[config.mk]
export PLATFORM = ihp-sg13g2
export DESIGN_NAME = nw_grid_ctrl
export DESIGN_NICKNAME = d
export VERILOG_FILES = /design/src/rtl/nw_pkg.sv /design/src/rtl/nw_rr_arb.sv /design/src/rtl/nw_grid_ctrl.sv
export SDC_FILE = /design/constraint.sdc
export NUM_CORES = 1
export LEC_CHECK = 0
export BUFFER_PORTS_ARGS = -buffer_cell sg13g2_buf_4
export CAP_MARGIN = 5
export CELL_PAD_IN_SITES_DETAIL_PLACEMENT = 0
export CELL_PAD_IN_SITES_GLOBAL_PLACEMENT = 1
export CORE_MARGIN = 20
export CORE_UTILIZATION = 40
export CTS_BUF_LIST = sg13g2_buf_2
export CTS_CLUSTER_SIZE = 7
export DETAILED_ROUTE_END_ITERATION = 6
export PLACE_DENSITY_LB_ADDON = 0.2
export SETUP_SLACK_MARGIN = 0.4
export SLEW_MARGIN = 20
export SYNTH_ARGS = -nofsm -noshare
export SYNTH_HDL_FRONTEND = slang
export SYNTH_HIERARCHICAL = 1
export SYNTH_SLANG_ARGS = --single-unit
[constraint.sdc]
create_clock -name clk -period 2.2 [get_ports clk]
set_input_delay 0.44 -clock clk [delete_from_list [all_inputs] [get_ports clk]]
set_output_delay 0.44 -clock clk [all_outputs]
set_load 0.05 [all_outputs]
[src/rtl/nw_pkg.sv]
// Shared types and constants for the alignment-grid controller.
// The state typedef, the traceback direction codes and the grid reset length
// live here so the controller and any grid-side logic agree on them.
package nw_pkg;

    typedef enum logic [1:0] {
        IDLE = 2'd0,
        LOAD = 2'd1,
        RUN  = 2'd2,
        DONE = 2'd3
    } state_e;

    // Traceback direction codes written by the grid alongside each {x,y} step
    localparam logic [1:0] DIR_TOP    = 2'b00;
    localparam logic [1:0] DIR_LEFT   = 2'b01;
    localparam logic [1:0] DIR_CORNER = 2'b10;

    // Number of cycles the grid is held in reset before a job starts
    localparam int LOAD_CYCLES = 2;

endpackage

[src/rtl/nw_rr_arb.sv]
// Two-requester round-robin arbiter with a registered last-grant pointer.
// The requester granted most recently gets the lowest priority next time.
// The pointer resets to 1 so requester 0 wins the first contested grant.
module nw_rr_arb (
    input  logic       clk,
    input  logic       reset_n,
    input  logic [1:0] req_i,
    input  logic       en_i,
    output logic [1:0] gnt_o,
    output logic       gnt_idx_o
);

    logic last_q;
    logic last_d;

    // Pick a winner only when enabled; the pointer only moves on a real grant
    always_comb begin
        gnt_o     = 2'b00;
        gnt_idx_o = 1'b0;
        last_d    = last_q;
        if (en_i) begin
            if (req_i[0] && (!req_i[1] || last_q)) begin
                gnt_o     = 2'b01;
                gnt_idx_o = 1'b0;
                last_d    = 1'b0;
            end else if (req_i[1]) begin
                gnt_o     = 2'b10;
                gnt_idx_o = 1'b1;
                last_d    = 1'b1;
            end
        end
    end

    // Remember who was granted last
    always_ff @(posedge clk or negedge reset_n) begin
        if (!reset_n) begin
            last_q <= 1'b1;
        end else begin
            last_q <= last_d;
        end
    end

endmodule

[src/rtl/nw_grid_ctrl.sv]
// Job controller for a Needleman-Wunsch alignment grid.
// Accepts jobs from two requesters round-robin, resets the grid for a fixed
// number of cycles, counts traceback steps while the grid runs and presents
// a result that is held until consumed.
// Optional feature: define NW_CTRL_TIMEOUT_EN to abort a job that runs for
// more than TIMEOUT+1 cycles; without it the controller waits forever and
// carries no cycle counter.
module nw_grid_ctrl
    import nw_pkg::*;
#(
    parameter int LENGTH      = 10,
    parameter int CWIDTH      = 2,
    parameter int CORD_LENGTH = 8,
    parameter int TIMEOUT     = 1023
) (
    input  logic                       clk,
    input  logic                       reset_n,
    input  logic                       req0_valid,
    input  logic                       req1_valid,
    output logic                       req0_ready,
    output logic                       req1_ready,
    input  logic [LENGTH*CWIDTH-1:0]   req0_s1,
    input  logic [LENGTH*CWIDTH-1:0]   req0_s2,
    input  logic [LENGTH*CWIDTH-1:0]   req1_s1,
    input  logic [LENGTH*CWIDTH-1:0]   req1_s2,
    output logic                       grid_reset,
    output logic [LENGTH*CWIDTH-1:0]   grid_s1,
    output logic [LENGTH*CWIDTH-1:0]   grid_s2,
    input  logic                       grid_valid,
    input  logic                       trace_wen,
    output logic                       res_valid,
    input  logic                       res_ready,
    output logic                       res_id,
    output logic [CORD_LENGTH:0]       res_steps,
    output logic                       res_timeout
);

    localparam int SW  = LENGTH * CWIDTH;
    localparam int STW = CORD_LENGTH + 1;
    localparam logic [STW-1:0] STEPS_MAX     = '1;
    localparam logic [1:0]     LOAD_CNT_LAST = 2'(LOAD_CYCLES - 1);

    state_e           state_q, state_d;
    logic [1:0]       load_cnt_q, load_cnt_d;
    logic [STW-1:0]   steps_q, steps_d;
    logic             id_q, id_d;
    logic [SW-1:0]    s1_q, s1_d;
    logic [SW-1:0]    s2_q, s2_d;
    logic             arb_en;
    logic [1:0]       gnt;
    logic             gnt_idx;

`ifdef NW_CTRL_TIMEOUT_EN
    localparam logic [9:0] TIMEOUT_CNT = 10'(TIMEOUT);
    logic [9:0]       cyc_q, cyc_d;
    logic             to_q, to_d;
`endif

    nw_rr_arb u_arb (
        .clk       (clk),
        .reset_n   (reset_n),
        .req_i     ({req1_valid, req0_valid}),
        .en_i      (arb_en),
        .gnt_o     (gnt),
        .gnt_idx_o (gnt_idx)
    );

    // Next-state and datapath updates for the job FSM
    always_comb begin
        state_d    = state_q;
        load_cnt_d = load_cnt_q;
        steps_d    = steps_q;
        id_d       = id_q;
        s1_d       = s1_q;
        s2_d       = s2_q;
        arb_en     = 1'b0;
`ifdef NW_CTRL_TIMEOUT_EN
        cyc_d      = cyc_q;
        to_d       = to_q;
`endif
        case (state_q)
            IDLE: begin
                arb_en = 1'b1;
                if (|gnt) begin
                    state_d    = LOAD;
                    id_d       = gnt_idx;
                    s1_d       = gnt_idx ? req1_s1 : req0_s1;
                    s2_d       = gnt_idx ? req1_s2 : req0_s2;
                    load_cnt_d = 2'd0;
                    steps_d    = '0;
`ifdef NW_CTRL_TIMEOUT_EN
                    cyc_d      = '0;
                    to_d       = 1'b0;
`endif
                end
            end
            LOAD: begin
                steps_d = '0;
`ifdef NW_CTRL_TIMEOUT_EN
                cyc_d   = '0;
`endif
                if (load_cnt_q == LOAD_CNT_LAST) begin
                    state_d = RUN;
                end else begin
                    load_cnt_d = load_cnt_q + 2'd1;
                end
            end
            RUN: begin
                if (trace_wen && (steps_q != STEPS_MAX)) begin
                    steps_d = steps_q + 1'b1;
                end
`ifdef NW_CTRL_TIMEOUT_EN
                cyc_d = cyc_q + 10'd1;
                if (grid_valid) begin
                    state_d = DONE;
                    to_d    = 1'b0;
                end else if (cyc_q == TIMEOUT_CNT) begin
                    state_d = DONE;
                    to_d    = 1'b1;
                end
`else
                if (grid_valid) begin
                    state_d = DONE;
                end
`endif
            end
            DONE: begin
                if (res_ready) begin
                    state_d = IDLE;
                end
            end
            default: begin
                state_d = IDLE;
            end
        endcase
    end

    // Job state and captured result registers
    always_ff @(posedge clk or negedge reset_n) begin
        if (!reset_n) begin
            state_q    <= IDLE;
            load_cnt_q <= 2'd0;
            steps_q    <= '0;
            id_q       <= 1'b0;
            s1_q       <= '0;
            s2_q       <= '0;
`ifdef NW_CTRL_TIMEOUT_EN
            cyc_q      <= '0;
            to_q       <= 1'b0;
`endif
        end else begin
            state_q    <= state_d;
            load_cnt_q <= load_cnt_d;
            steps_q    <= steps_d;
            id_q       <= id_d;
            s1_q       <= s1_d;
            s2_q       <= s2_d;
`ifdef NW_CTRL_TIMEOUT_EN
            cyc_q      <= cyc_d;
            to_q       <= to_d;
`endif
        end
    end

    // Ready is gated by reset so nothing is accepted while reset is held
    assign req0_ready = reset_n & gnt[0];
    assign req1_ready = reset_n & gnt[1];

    assign grid_reset = (state_q != RUN);
    assign grid_s1    = s1_q;
    assign grid_s2    = s2_q;
    assign res_valid  = (state_q == DONE);
    assign res_id     = id_q;
    assign res_steps  = steps_q;
`ifdef NW_CTRL_TIMEOUT_EN
    assign res_timeout = to_q;
`else
    assign res_timeout = 1'b0;
`endif

endmodule

==> run_results.csv, run 1 <==
group,metric,value,unit
sta,slew_headroom,0.821,
sta,tns,0,ns
cts,insertion_delay,0.27,ns
worst_setup_path,cpPeakStageDelay,0.29,ns
place,dpl.cell_count,476,
global_route,grt_max_degree,9,
hold_path,holdPathStages,2,
finish,final_cells,486,
pwr,cellPowerDensity,574,nW/um2
global_route,overflow,0,
floorplanning,rows,29,
floorplanning,num_tap_cells,0,
worst_setup_path,r2r_slack,0.63,ns
drt,ant_nets,0,
floorplanning,dieHeight,153,um
finish,drive_gt1_frac,0.319,
drt,routedWlPerCell,25.6,um
global_route,grt_usage,0.0720,
cts,tritoncts,"built",
sta,clock_skew,0.0112,ns
synth,synth_seq_cells,55,
worst_setup_path,crit_arrival,1.18,ns
floorplanning,die_w,153,um
drt,drt_iter0_drc,95,
global_route,grt_pass1_wl,19.0,mm
sta,setup_viol,0,
sta,period_minus_slack,1.62,ns
cts,cts_made_buffers,9,
finish,areaGrowthSynthToFinish,42.3,%
synth,ys_warn_count,4,
sta,drv_slew,0,
finish,final_common_cell,"buf_4",
cts,cts_setup_buffers,0,
worst_setup_path,crit_path_end_kind,"output pin",
sta,finalCritPeriodShare,0.735,
sta,fin_ws,0.583,ns
cts,h-tree-depth,3,
worst_setup_path,path_cells,"nor2_2 -> nand2_1 -> a21oi_2 -> and2_1 -> buf_4",
cts,cts_max_path_buffers,2,
synth,syn-cell-area,5130,um2
synth,synth-main-ff-cell,"dfrbpq_1",
finish,fin_area,7300,um2
sta,finalHoldViolCount,0,
synth,syn_avg_cell_area,16.0,um2
hold_path,hp-start,"grid_s1[7]",
worst_setup_path,reg2reg_depth,9,
worst_setup_path,reg2reg_to,"grid_s1[19]",
floorplanning,start_util,0.415,
floorplanning,die_area,23500,um2
synth,postSynthCellCount,320,
floorplanning,core-area,12400,um2
drt,drt-pass1-iter-count,4,
worst_setup_path,worst-path-max-fanout,8,
finish,antenna_cells,0,
drt,wl,12.5,mm
job,drv_cap,0,
worst_setup_path,cp_slowest_cell,"dfrbpq_1",
place,portBuffers,140,
worst_setup_path,worstSetupPathType,"flop to output pin",
run_status,status,"complete, no violations",
drt,via_per_inst,5.34,
finish,fin_util,0.590,
place,placed_area,7200,um2
place,hpwl,10.5,mm
worst_setup_path,crit_family,"simple AND/OR/NAND/NOR gates",
pwr,p_leak,371,nW
synth,syn_nets,407,
sta,fmax,618,MHz
worst_setup_path,critPathBufInv,1,
place,place_ws,0.422,ns
cts,cts_hold_buffers,0,
drt,drc,0,
sta,drv_fanout,0,
sta,rsz0062_at_grt,"no",
cts,clk_pin_slew,0.08,ns
pwr,peakVddDrop,6150,uV
cts,cts-root-buf,"buf_2",
global_route,grt_pass1_vias,2775,
worst_setup_path,startpoint_type,"flop",
finish,fillers,679,
cts,cts.sinks,55,
hold_path,min_to,"grid_s1[7]",
worst_setup_path,required,1.76,ns
synth,ys_types,30,
drt,num_vias,2597,
finish,mostFrequentLayoutCells,"buf_4 (141), dfrbpq_1 (55), o21ai_1 (50), nand2_1 (46), a21oi_1 (46)",
worst_setup_path,r2r_start,"state_q[0]",
global_route,antenna_found_initial,0,
synth,ys_seq_area_frac,0.525,
hold_path,min_path_type,"flop to flop",
place,routabilityCongestion,0.581,
sta,tightestPinTransition,0.449,ns
finish,fin_nets,574,
floorplanning,ios,142,
sequential cells by signal, summed over array words and instances, names as in the netlist:
register	flops
state_q	2
res_steps	9
u_arb/last_q	1
grid_s1	20
grid_s2	20
load_cnt_q	2
res_id	1
per-layer routing:
metal | GRT usage | routed length [um]
Metal2 | 0.184 | 7080
Metal4 | 0 | 17
Metal3 | 0.112 | 5360
Metal5 | 0 | 0
synthesized netlist by cell type, types with 2 or more instances:
library cell | count | area share
nor2_1 | 4 | 0.0057
nand4_1 | 5 | 0.011
buf_2 | 10 | 0.018
nand2b_1 | 4 | 0.0071
and2_1 | 6 | 0.011
dfrbpq_1 | 55 | 0.53
and3_1 | 2 | 0.0050
inv_1 | 8 | 0.0085
mux2_1 | 3 | 0.011
o21ai_1 | 50 | 0.088
a21o_1 | 5 | 0.012
nor3_1 | 3 | 0.0053
nand3_1 | 6 | 0.011
nor2b_1 | 42 | 0.074
buf_1 | 11 | 0.016
nand2_1 | 46 | 0.065
a21oi_1 | 47 | 0.083
repair_timing:
action,4_1_cts,5_1_grt
endpoints found under the setup margin,0,33
gates resized for setup,0,2
endpoints found under the hold margin,0,0
worst reg2reg max path, stage by stage (launching register included):
cell	delay, ns
dfrbpq_1	0.29
nor2_2	0.13
nand2_1	0.10
a21oi_2	0.14
buf_1	0.21
buf_1	0.20
buf_1	0.19
nor2b_1	0.06
a21oi_1	0.09
o21ai_1	0.06
per-stage QoR:
step	total power, mW	hold WS (ns)
floorplan	3.25	0.266
global placement	3.92	0.274
detailed placement	3.95	0.278
CTS	4.22	0.301
global route	4.41	0.311
finish	4.19	0.295
power breakdown:
| group | total [mW] | internal [mW] | switching [mW] |
|---|---|---|---|
| Clock | 0.288 | 0.0832 | 0.205 |
| Sequential | 2.03 | 1.87 | 0.161 |
| Combinational | 1.86 | 0.696 | 1.17 |
| Total | 4.19 | 2.65 | 1.54 |
layout make-up:
type                    count  area (um2)  area share
clock buffers               9        81.6      0.0112
clock inverters             1        5.44    0.000746
inverters                   8        43.5     0.00596
multi-input cells         232        2140       0.293
flip-flops and latches     55        2690       0.369
tie cells                   1        7.26    0.000994
repair buffers            180        2330       0.319
worst max-delay path by stage:
stage          slack [ns]  cells after the start           to        from
2_1_floorplan        0.89                      4   req1_ready  req1_valid
3_3_place_gp         0.50                      9  grid_s1[19]  req1_valid
3_5_place_dp         0.42                      9  grid_s1[19]  req1_valid
4_1_cts              0.40                      5   req1_ready  state_q[0]
5_1_grt              0.47                      5   req1_ready  state_q[0]
6_report             0.58                      5   req1_ready  state_q[0]
cells by family after synthesis:
logic type / share of synthesized area
muxes: 0.0180
buffers and inverters: 0.0580
DFF: 0.525
AOI/OAI and AO/OA: 0.186
other: 0.00141
and+or+nand+nor: 0.211
Note: power is estimated with default switching activity, not from simulation.
==> inputs of run 2 (changes only) <==
CORE_UTILIZATION = 37   (was 40)
clock period = 1.6 ns   (was 2.2 ns; I/O delays follow)
==> run_results.csv, run 2 (synthesis results as in run 1) <==
group,metric,value,unit
worst_setup_path,crit_arrival,1.54,ns
hold_path,min_path_type,"input pin to flop",
global_route,overflow,0,
cts,cts-root-buf,"buf_2",
drt,drc,0,
floorplanning,die_area,24900,um2
worst_setup_path,worstSetupPathType,"flop to flop",
finish,drive_gt1_frac,0.418,
floorplanning,core-area,13300,um2
floorplanning,ios,142,
worst_setup_path,worst-path-max-fanout,4,
floorplanning,rows,30,
sta,tns,0,ns
drt,routedWlPerCell,26.5,um
hold_path,min_to,"res_steps[3]",
drt,drt-pass1-iter-count,4,
pwr,peakVddDrop,10300,uV
sta,setup_viol,0,
floorplanning,start_util,0.386,
finish,fin_util,0.649,
cts,cts_made_buffers,9,
cts,cts_max_path_buffers,2,
worst_setup_path,crit_path_end_kind,"flop",
pwr,p_leak,381,nW
cts,clk_pin_slew,0.08,ns
worst_setup_path,required,1.75,ns
cts,cts.sinks,55,
global_route,grt_pass1_vias,3004,
drt,ant_nets,0,
job,drv_cap,0,
finish,areaGrowthSynthToFinish,68.2,%
cts,tritoncts,"built",
sta,rsz0062_at_grt,"yes",
floorplanning,dieHeight,158,um
worst_setup_path,reg2reg_depth,12,
finish,fillers,644,
global_route,grt_pass1_wl,20.4,mm
floorplanning,die_w,158,um
worst_setup_path,reg2reg_to,"state_q[0]",
finish,mostFrequentLayoutCells,"buf_4 (142), dfrbpq_1 (53), o21ai_1 (50), nor2b_1 (42), a21oi_1 (39)",
drt,via_per_inst,5.36,
sta,fmax,721,MHz
sta,drv_slew,0,
run_status,status,"complete, no violations",
cts,h-tree-depth,3,
hold_path,holdPathStages,3,
pwr,cellPowerDensity,788,nW/um2
sta,tightestPinTransition,0.248,ns
drt,num_vias,2856,
place,hpwl,10.7,mm
sta,finalCritPeriodShare,0.867,
finish,final_common_cell,"buf_4",
finish,antenna_cells,0,
sta,finalHoldViolCount,0,
sta,drv_fanout,0,
worst_setup_path,r2r_slack,0.21,ns
drt,wl,14.1,mm
finish,fin_nets,621,
drt,wl_metal3,5.95,mm
place,portBuffers,140,
sta,clock_skew,0.00715,ns
worst_setup_path,r2r_start,"state_q[0]",
cts,insertion_delay,0.27,ns
floorplanning,num_tap_cells,0,
worst_setup_path,startpoint_type,"flop",
place,routabilityCongestion,0.577,
hold_path,hp-start,"trace_wen",
cts,cts_hold_buffers,0,
sta,period_minus_slack,1.39,ns
global_route,grt_usage,0.0748,
global_route,grt_max_degree,9,
global_route,antenna_found_initial,0,
drt,wl_metal2,7.79,mm
sta,slew_headroom,0.901,
drt,dr_wl_metal4,380,um
drt,drt_iter0_drc,83,
run 2: changes by cell type in the layout (fill, tap and decap cells not counted), sizes merged:
cell  change
buf      +47
run 2: worst max path at each step:
| stage | from | to | slack (ns) |
|---|---|---|---|
| after floorplan | state_q[0] | res_steps[4] | 0.40 |
| after global placement | req0_valid | grid_s1[4] | 0.22 |
| after detailed placement | req1_valid | grid_s1[1] | 0.14 |
| after CTS | state_q[1] | req1_ready | 0.24 |
| after global routing | state_q[1] | req1_ready | 0.11 |
| final | state_q[0] | state_q[0] | 0.21 |
run 2: worst max-delay path, cell delays in order (launching register included):
cell      delay, ns
dfrbpq_2       0.21
nor2_2         0.11
nand2_2        0.08
a21oi_2        0.10
buf_1          0.09
buf_2          0.07
or2_1          0.09
buf_1          0.09
buf_1          0.07
buf_1          0.06
buf_1          0.06
buf_1          0.06
mux4_1         0.16
run 2: power by group:
group          switching, mW  total (mW)  internal [mW]
Combinational           1.86        3.60           1.75
Sequential             0.218        2.80           2.58
Clock                  0.282       0.396          0.114
run 2: repair_timing:
| action | in CTS | in global routing |
|---|---|---|
| endpoints found under the setup margin | 53 | 54 |
| setup buffers | 27 | 16 |
| cloned | 0 | 0 |
| hold endpoints to repair | 0 | 0 |
| resized for setup | 40 | 76 |
| pin swaps | 10 | 49 |
run 2: final cells by class:
class | instances | area (um2) | share of cell area
clock buffers | 9 | 81.6 | 0.00947
multi-input cells | 232 | 2210 | 0.256
repair buffers | 227 | 3580 | 0.415
clock inverters | 1 | 5.44 | 0.000631
inverters | 8 | 45.4 | 0.00526
tie cells | 1 | 7.26 | 0.000841
flip-flops and latches | 55 | 2700 | 0.313
run 2: metal layers:
metal	part of all wire	vias up	track usage
Metal5	0	-	0
Metal4	0.027	0	0
Metal3	0.42	47	0.118
Metal2	0.55	1250	0.190
Metal1	-	1559	-
run 2: through the flow:
| stage | setup WS, ns | instances | instance area (um2) | hold slack [ns] | power [mW] |
|---|---|---|---|---|---|
| 2_1_floorplan | 0.402 | 320 | 5130 | 0.266 | 4.47 |
| 3_3_place_gp | 0.219 | 480 | 7290 | 0.273 | 5.45 |
| 3_5_place_dp | 0.144 | 480 | 7290 | 0.278 | 5.50 |
| 4_1_cts | 0.239 | 517 | 7790 | 0.219 | 6.15 |
| 5_1_grt | 0.105 | 533 | 8630 | 0.195 | 7.15 |
| 6_report | 0.213 | 533 | 8630 | 0.238 | 6.80 |
==> inputs of run 3 (changes only) <==
CORE_ASPECT_RATIO = 0.75   (was unset)
==> run_results.csv, run 3 (synthesis results as in run 1) <==
group,metric,value,unit
run_status,status,"complete, no violations",
worst_setup_path,cpPeakStageDelay,0.21,ns
drt,wl_metal2,7.67,mm
global_route,grt_max_degree,9,
drt,drt_iter0_drc,106,
floorplanning,start_util,0.386,
finish,drive_gt1_frac,0.439,
finish,final_common_cell,"buf_4",
global_route,antenna_found_initial,0,
finish,fin_area,8300,um2
pwr,cellPowerDensity,784,nW/um2
sta,clock_skew,0.0109,ns
worst_setup_path,worstSetupPathType,"flop to output pin",
finish,areaGrowthSynthToFinish,61.8,%
cts,cts_made_buffers,9,
drt,ant_nets,0,
finish,antenna_cells,0,
worst_setup_path,required,1.28,ns
finish,mostFrequentLayoutCells,"buf_4 (140), dfrbpq_1 (53), o21ai_1 (50), nand2_1 (43), nor2b_1 (42)",
cts,clk_pin_slew,0.08,ns
floorplanning,rows,26,
sta,finalCritPeriodShare,0.857,
drt,num_vias,2816,
drt,wl_metal3,6.33,mm
global_route,grt_pass1_wl,20.8,mm
sta,period_minus_slack,1.37,ns
pwr,power,6.51,mW
job,drv_cap,0,
drt,via_per_inst,5.45,
cts,cts.sinks,55,
floorplanning,die_area,25000,um2
floorplanning,ios,142,
worst_setup_path,crit_path_end_kind,"output pin",
place,hpwl,11.2,mm
sta,finalHoldViolCount,0,
sta,slew_headroom,0.906,
place,portBuffers,140,
global_route,grt_pass1_vias,3035,
drt,routedWlPerCell,27.4,um
place,placed_area,7300,um2
hold_path,min_path_type,"input pin to flop",
place,routabilityCongestion,0.585,
cts,tritoncts,"built",
drt,dr_wl_metal4,148,um
global_route,grt_usage,0.0746,
worst_setup_path,crit_arrival,1.05,ns
sta,drv_fanout,0,
drt,drc,0,
sta,fmax,730,MHz
cts,cts_max_path_buffers,2,
floorplanning,core-area,13300,um2
floorplanning,die_w,176,um
worst_setup_path,worst-path-max-fanout,4,
sta,setup_viol,0,
pwr,peakVddDrop,12600,uV
sta,rsz0062_at_grt,"yes",
worst_setup_path,cp_slowest_cell,"dfrbpq_2",
cts,insertion_delay,0.27,ns
sta,tightestPinTransition,0.237,ns
worst_setup_path,path_cells,"nor2_2 -> nand2_2 -> a21oi_2 -> buf_2 -> and2_1 -> buf_8",
worst_setup_path,startpoint_type,"flop",
cts,h-tree-depth,3,
finish,fillers,709,
drt,drt-pass1-iter-count,4,
pwr,p_leak,389,nW
cts,cts-root-buf,"buf_2",
drt,wl,14.1,mm
global_route,overflow,0,
sta,tns,0,ns
floorplanning,dieHeight,142,um
floorplanning,num_tap_cells,0,
finish,fin_nets,605,
sta,drv_slew,0,
-- run 3: cell types whose count changed in the layout (fill, tap and decap cells not counted), sizes merged --
cell / delta
buf: -16
-- run 3: critical path, delay by kind of cell, from the launching register on --
| family | cells | cell delay (ns) |
|---|---|---|
| compound gates | 1 | 0.08 |
| buf+inv | 2 | 0.18 |
| flops | 1 | 0.21 |
| simple gates | 3 | 0.31 |
-- run 3: repair_timing --
| item | 4_1_cts | 5_1_grt |
|---|---|---|
| gates resized for setup | 36 | 65 |
| setup buffers | 21 | 6 |
| endpoints found under the setup margin | 53 | 54 |
| hold buffers | 0 | 0 |
| pin swaps | 11 | 10 |
-- run 3: layout make-up --
cell class | count | area (um2) | area share
Inverter | 8 | 45.4 | 0.00547
Clock buffer | 9 | 81.6 | 0.00984
Clock inverter | 1 | 5.44 | 0.000656
Timing Repair Buffer | 211 | 3160 | 0.381
Tie cell | 1 | 7.26 | 0.000875
Multi-Input combinational cell | 232 | 2300 | 0.277
Sequential cell | 55 | 2700 | 0.325
-- run 3: per-stage QoR --
step	setup WS [ns]	std cells	hold WS [ns]	utilization
floorplan	0.402	320	0.266	-
global placement	0.220	480	0.275	0.549
detailed placement	0.143	480	0.278	0.549
CTS	0.240	511	0.231	0.588
global route	0.144	517	0.207	0.624
finish	0.229	517	0.236	0.624
-- run 3: where the power goes --
| part | internal [mW] | switching [mW] | total, mW |
|---|---|---|---|
| Clock | 0.114 | 0.282 | 0.397 |
| Sequential | 2.58 | 0.207 | 2.79 |
| Combinational | 1.50 | 1.82 | 3.32 |
-- run 3: layer usage --
metal / vias to the layer above / track usage / part of all wire
Metal5: - / 0 / 0
Metal4: 0 / 0 / 0.010
Metal3: 29 / 0.124 / 0.45
Metal2: 1266 / 0.181 / 0.54
Metal1: 1521 / - / -
-- run 3: final timing paths --
path	startpoint	to	slack (ns)	cells after the start
max reg2reg	state_q[0]	grid_s2[17]	0.24	13
min in group asynchronous	reset_n	res_steps[1]	0.25	1
max in group asynchronous	reset_n	grid_s1[7]	0.84	3
min	trace_wen	res_steps[3]	0.24	3
max	state_q[0]	req1_ready	0.23	6
min reg2reg	grid_s1[8]	grid_s1[8]	0.30	2
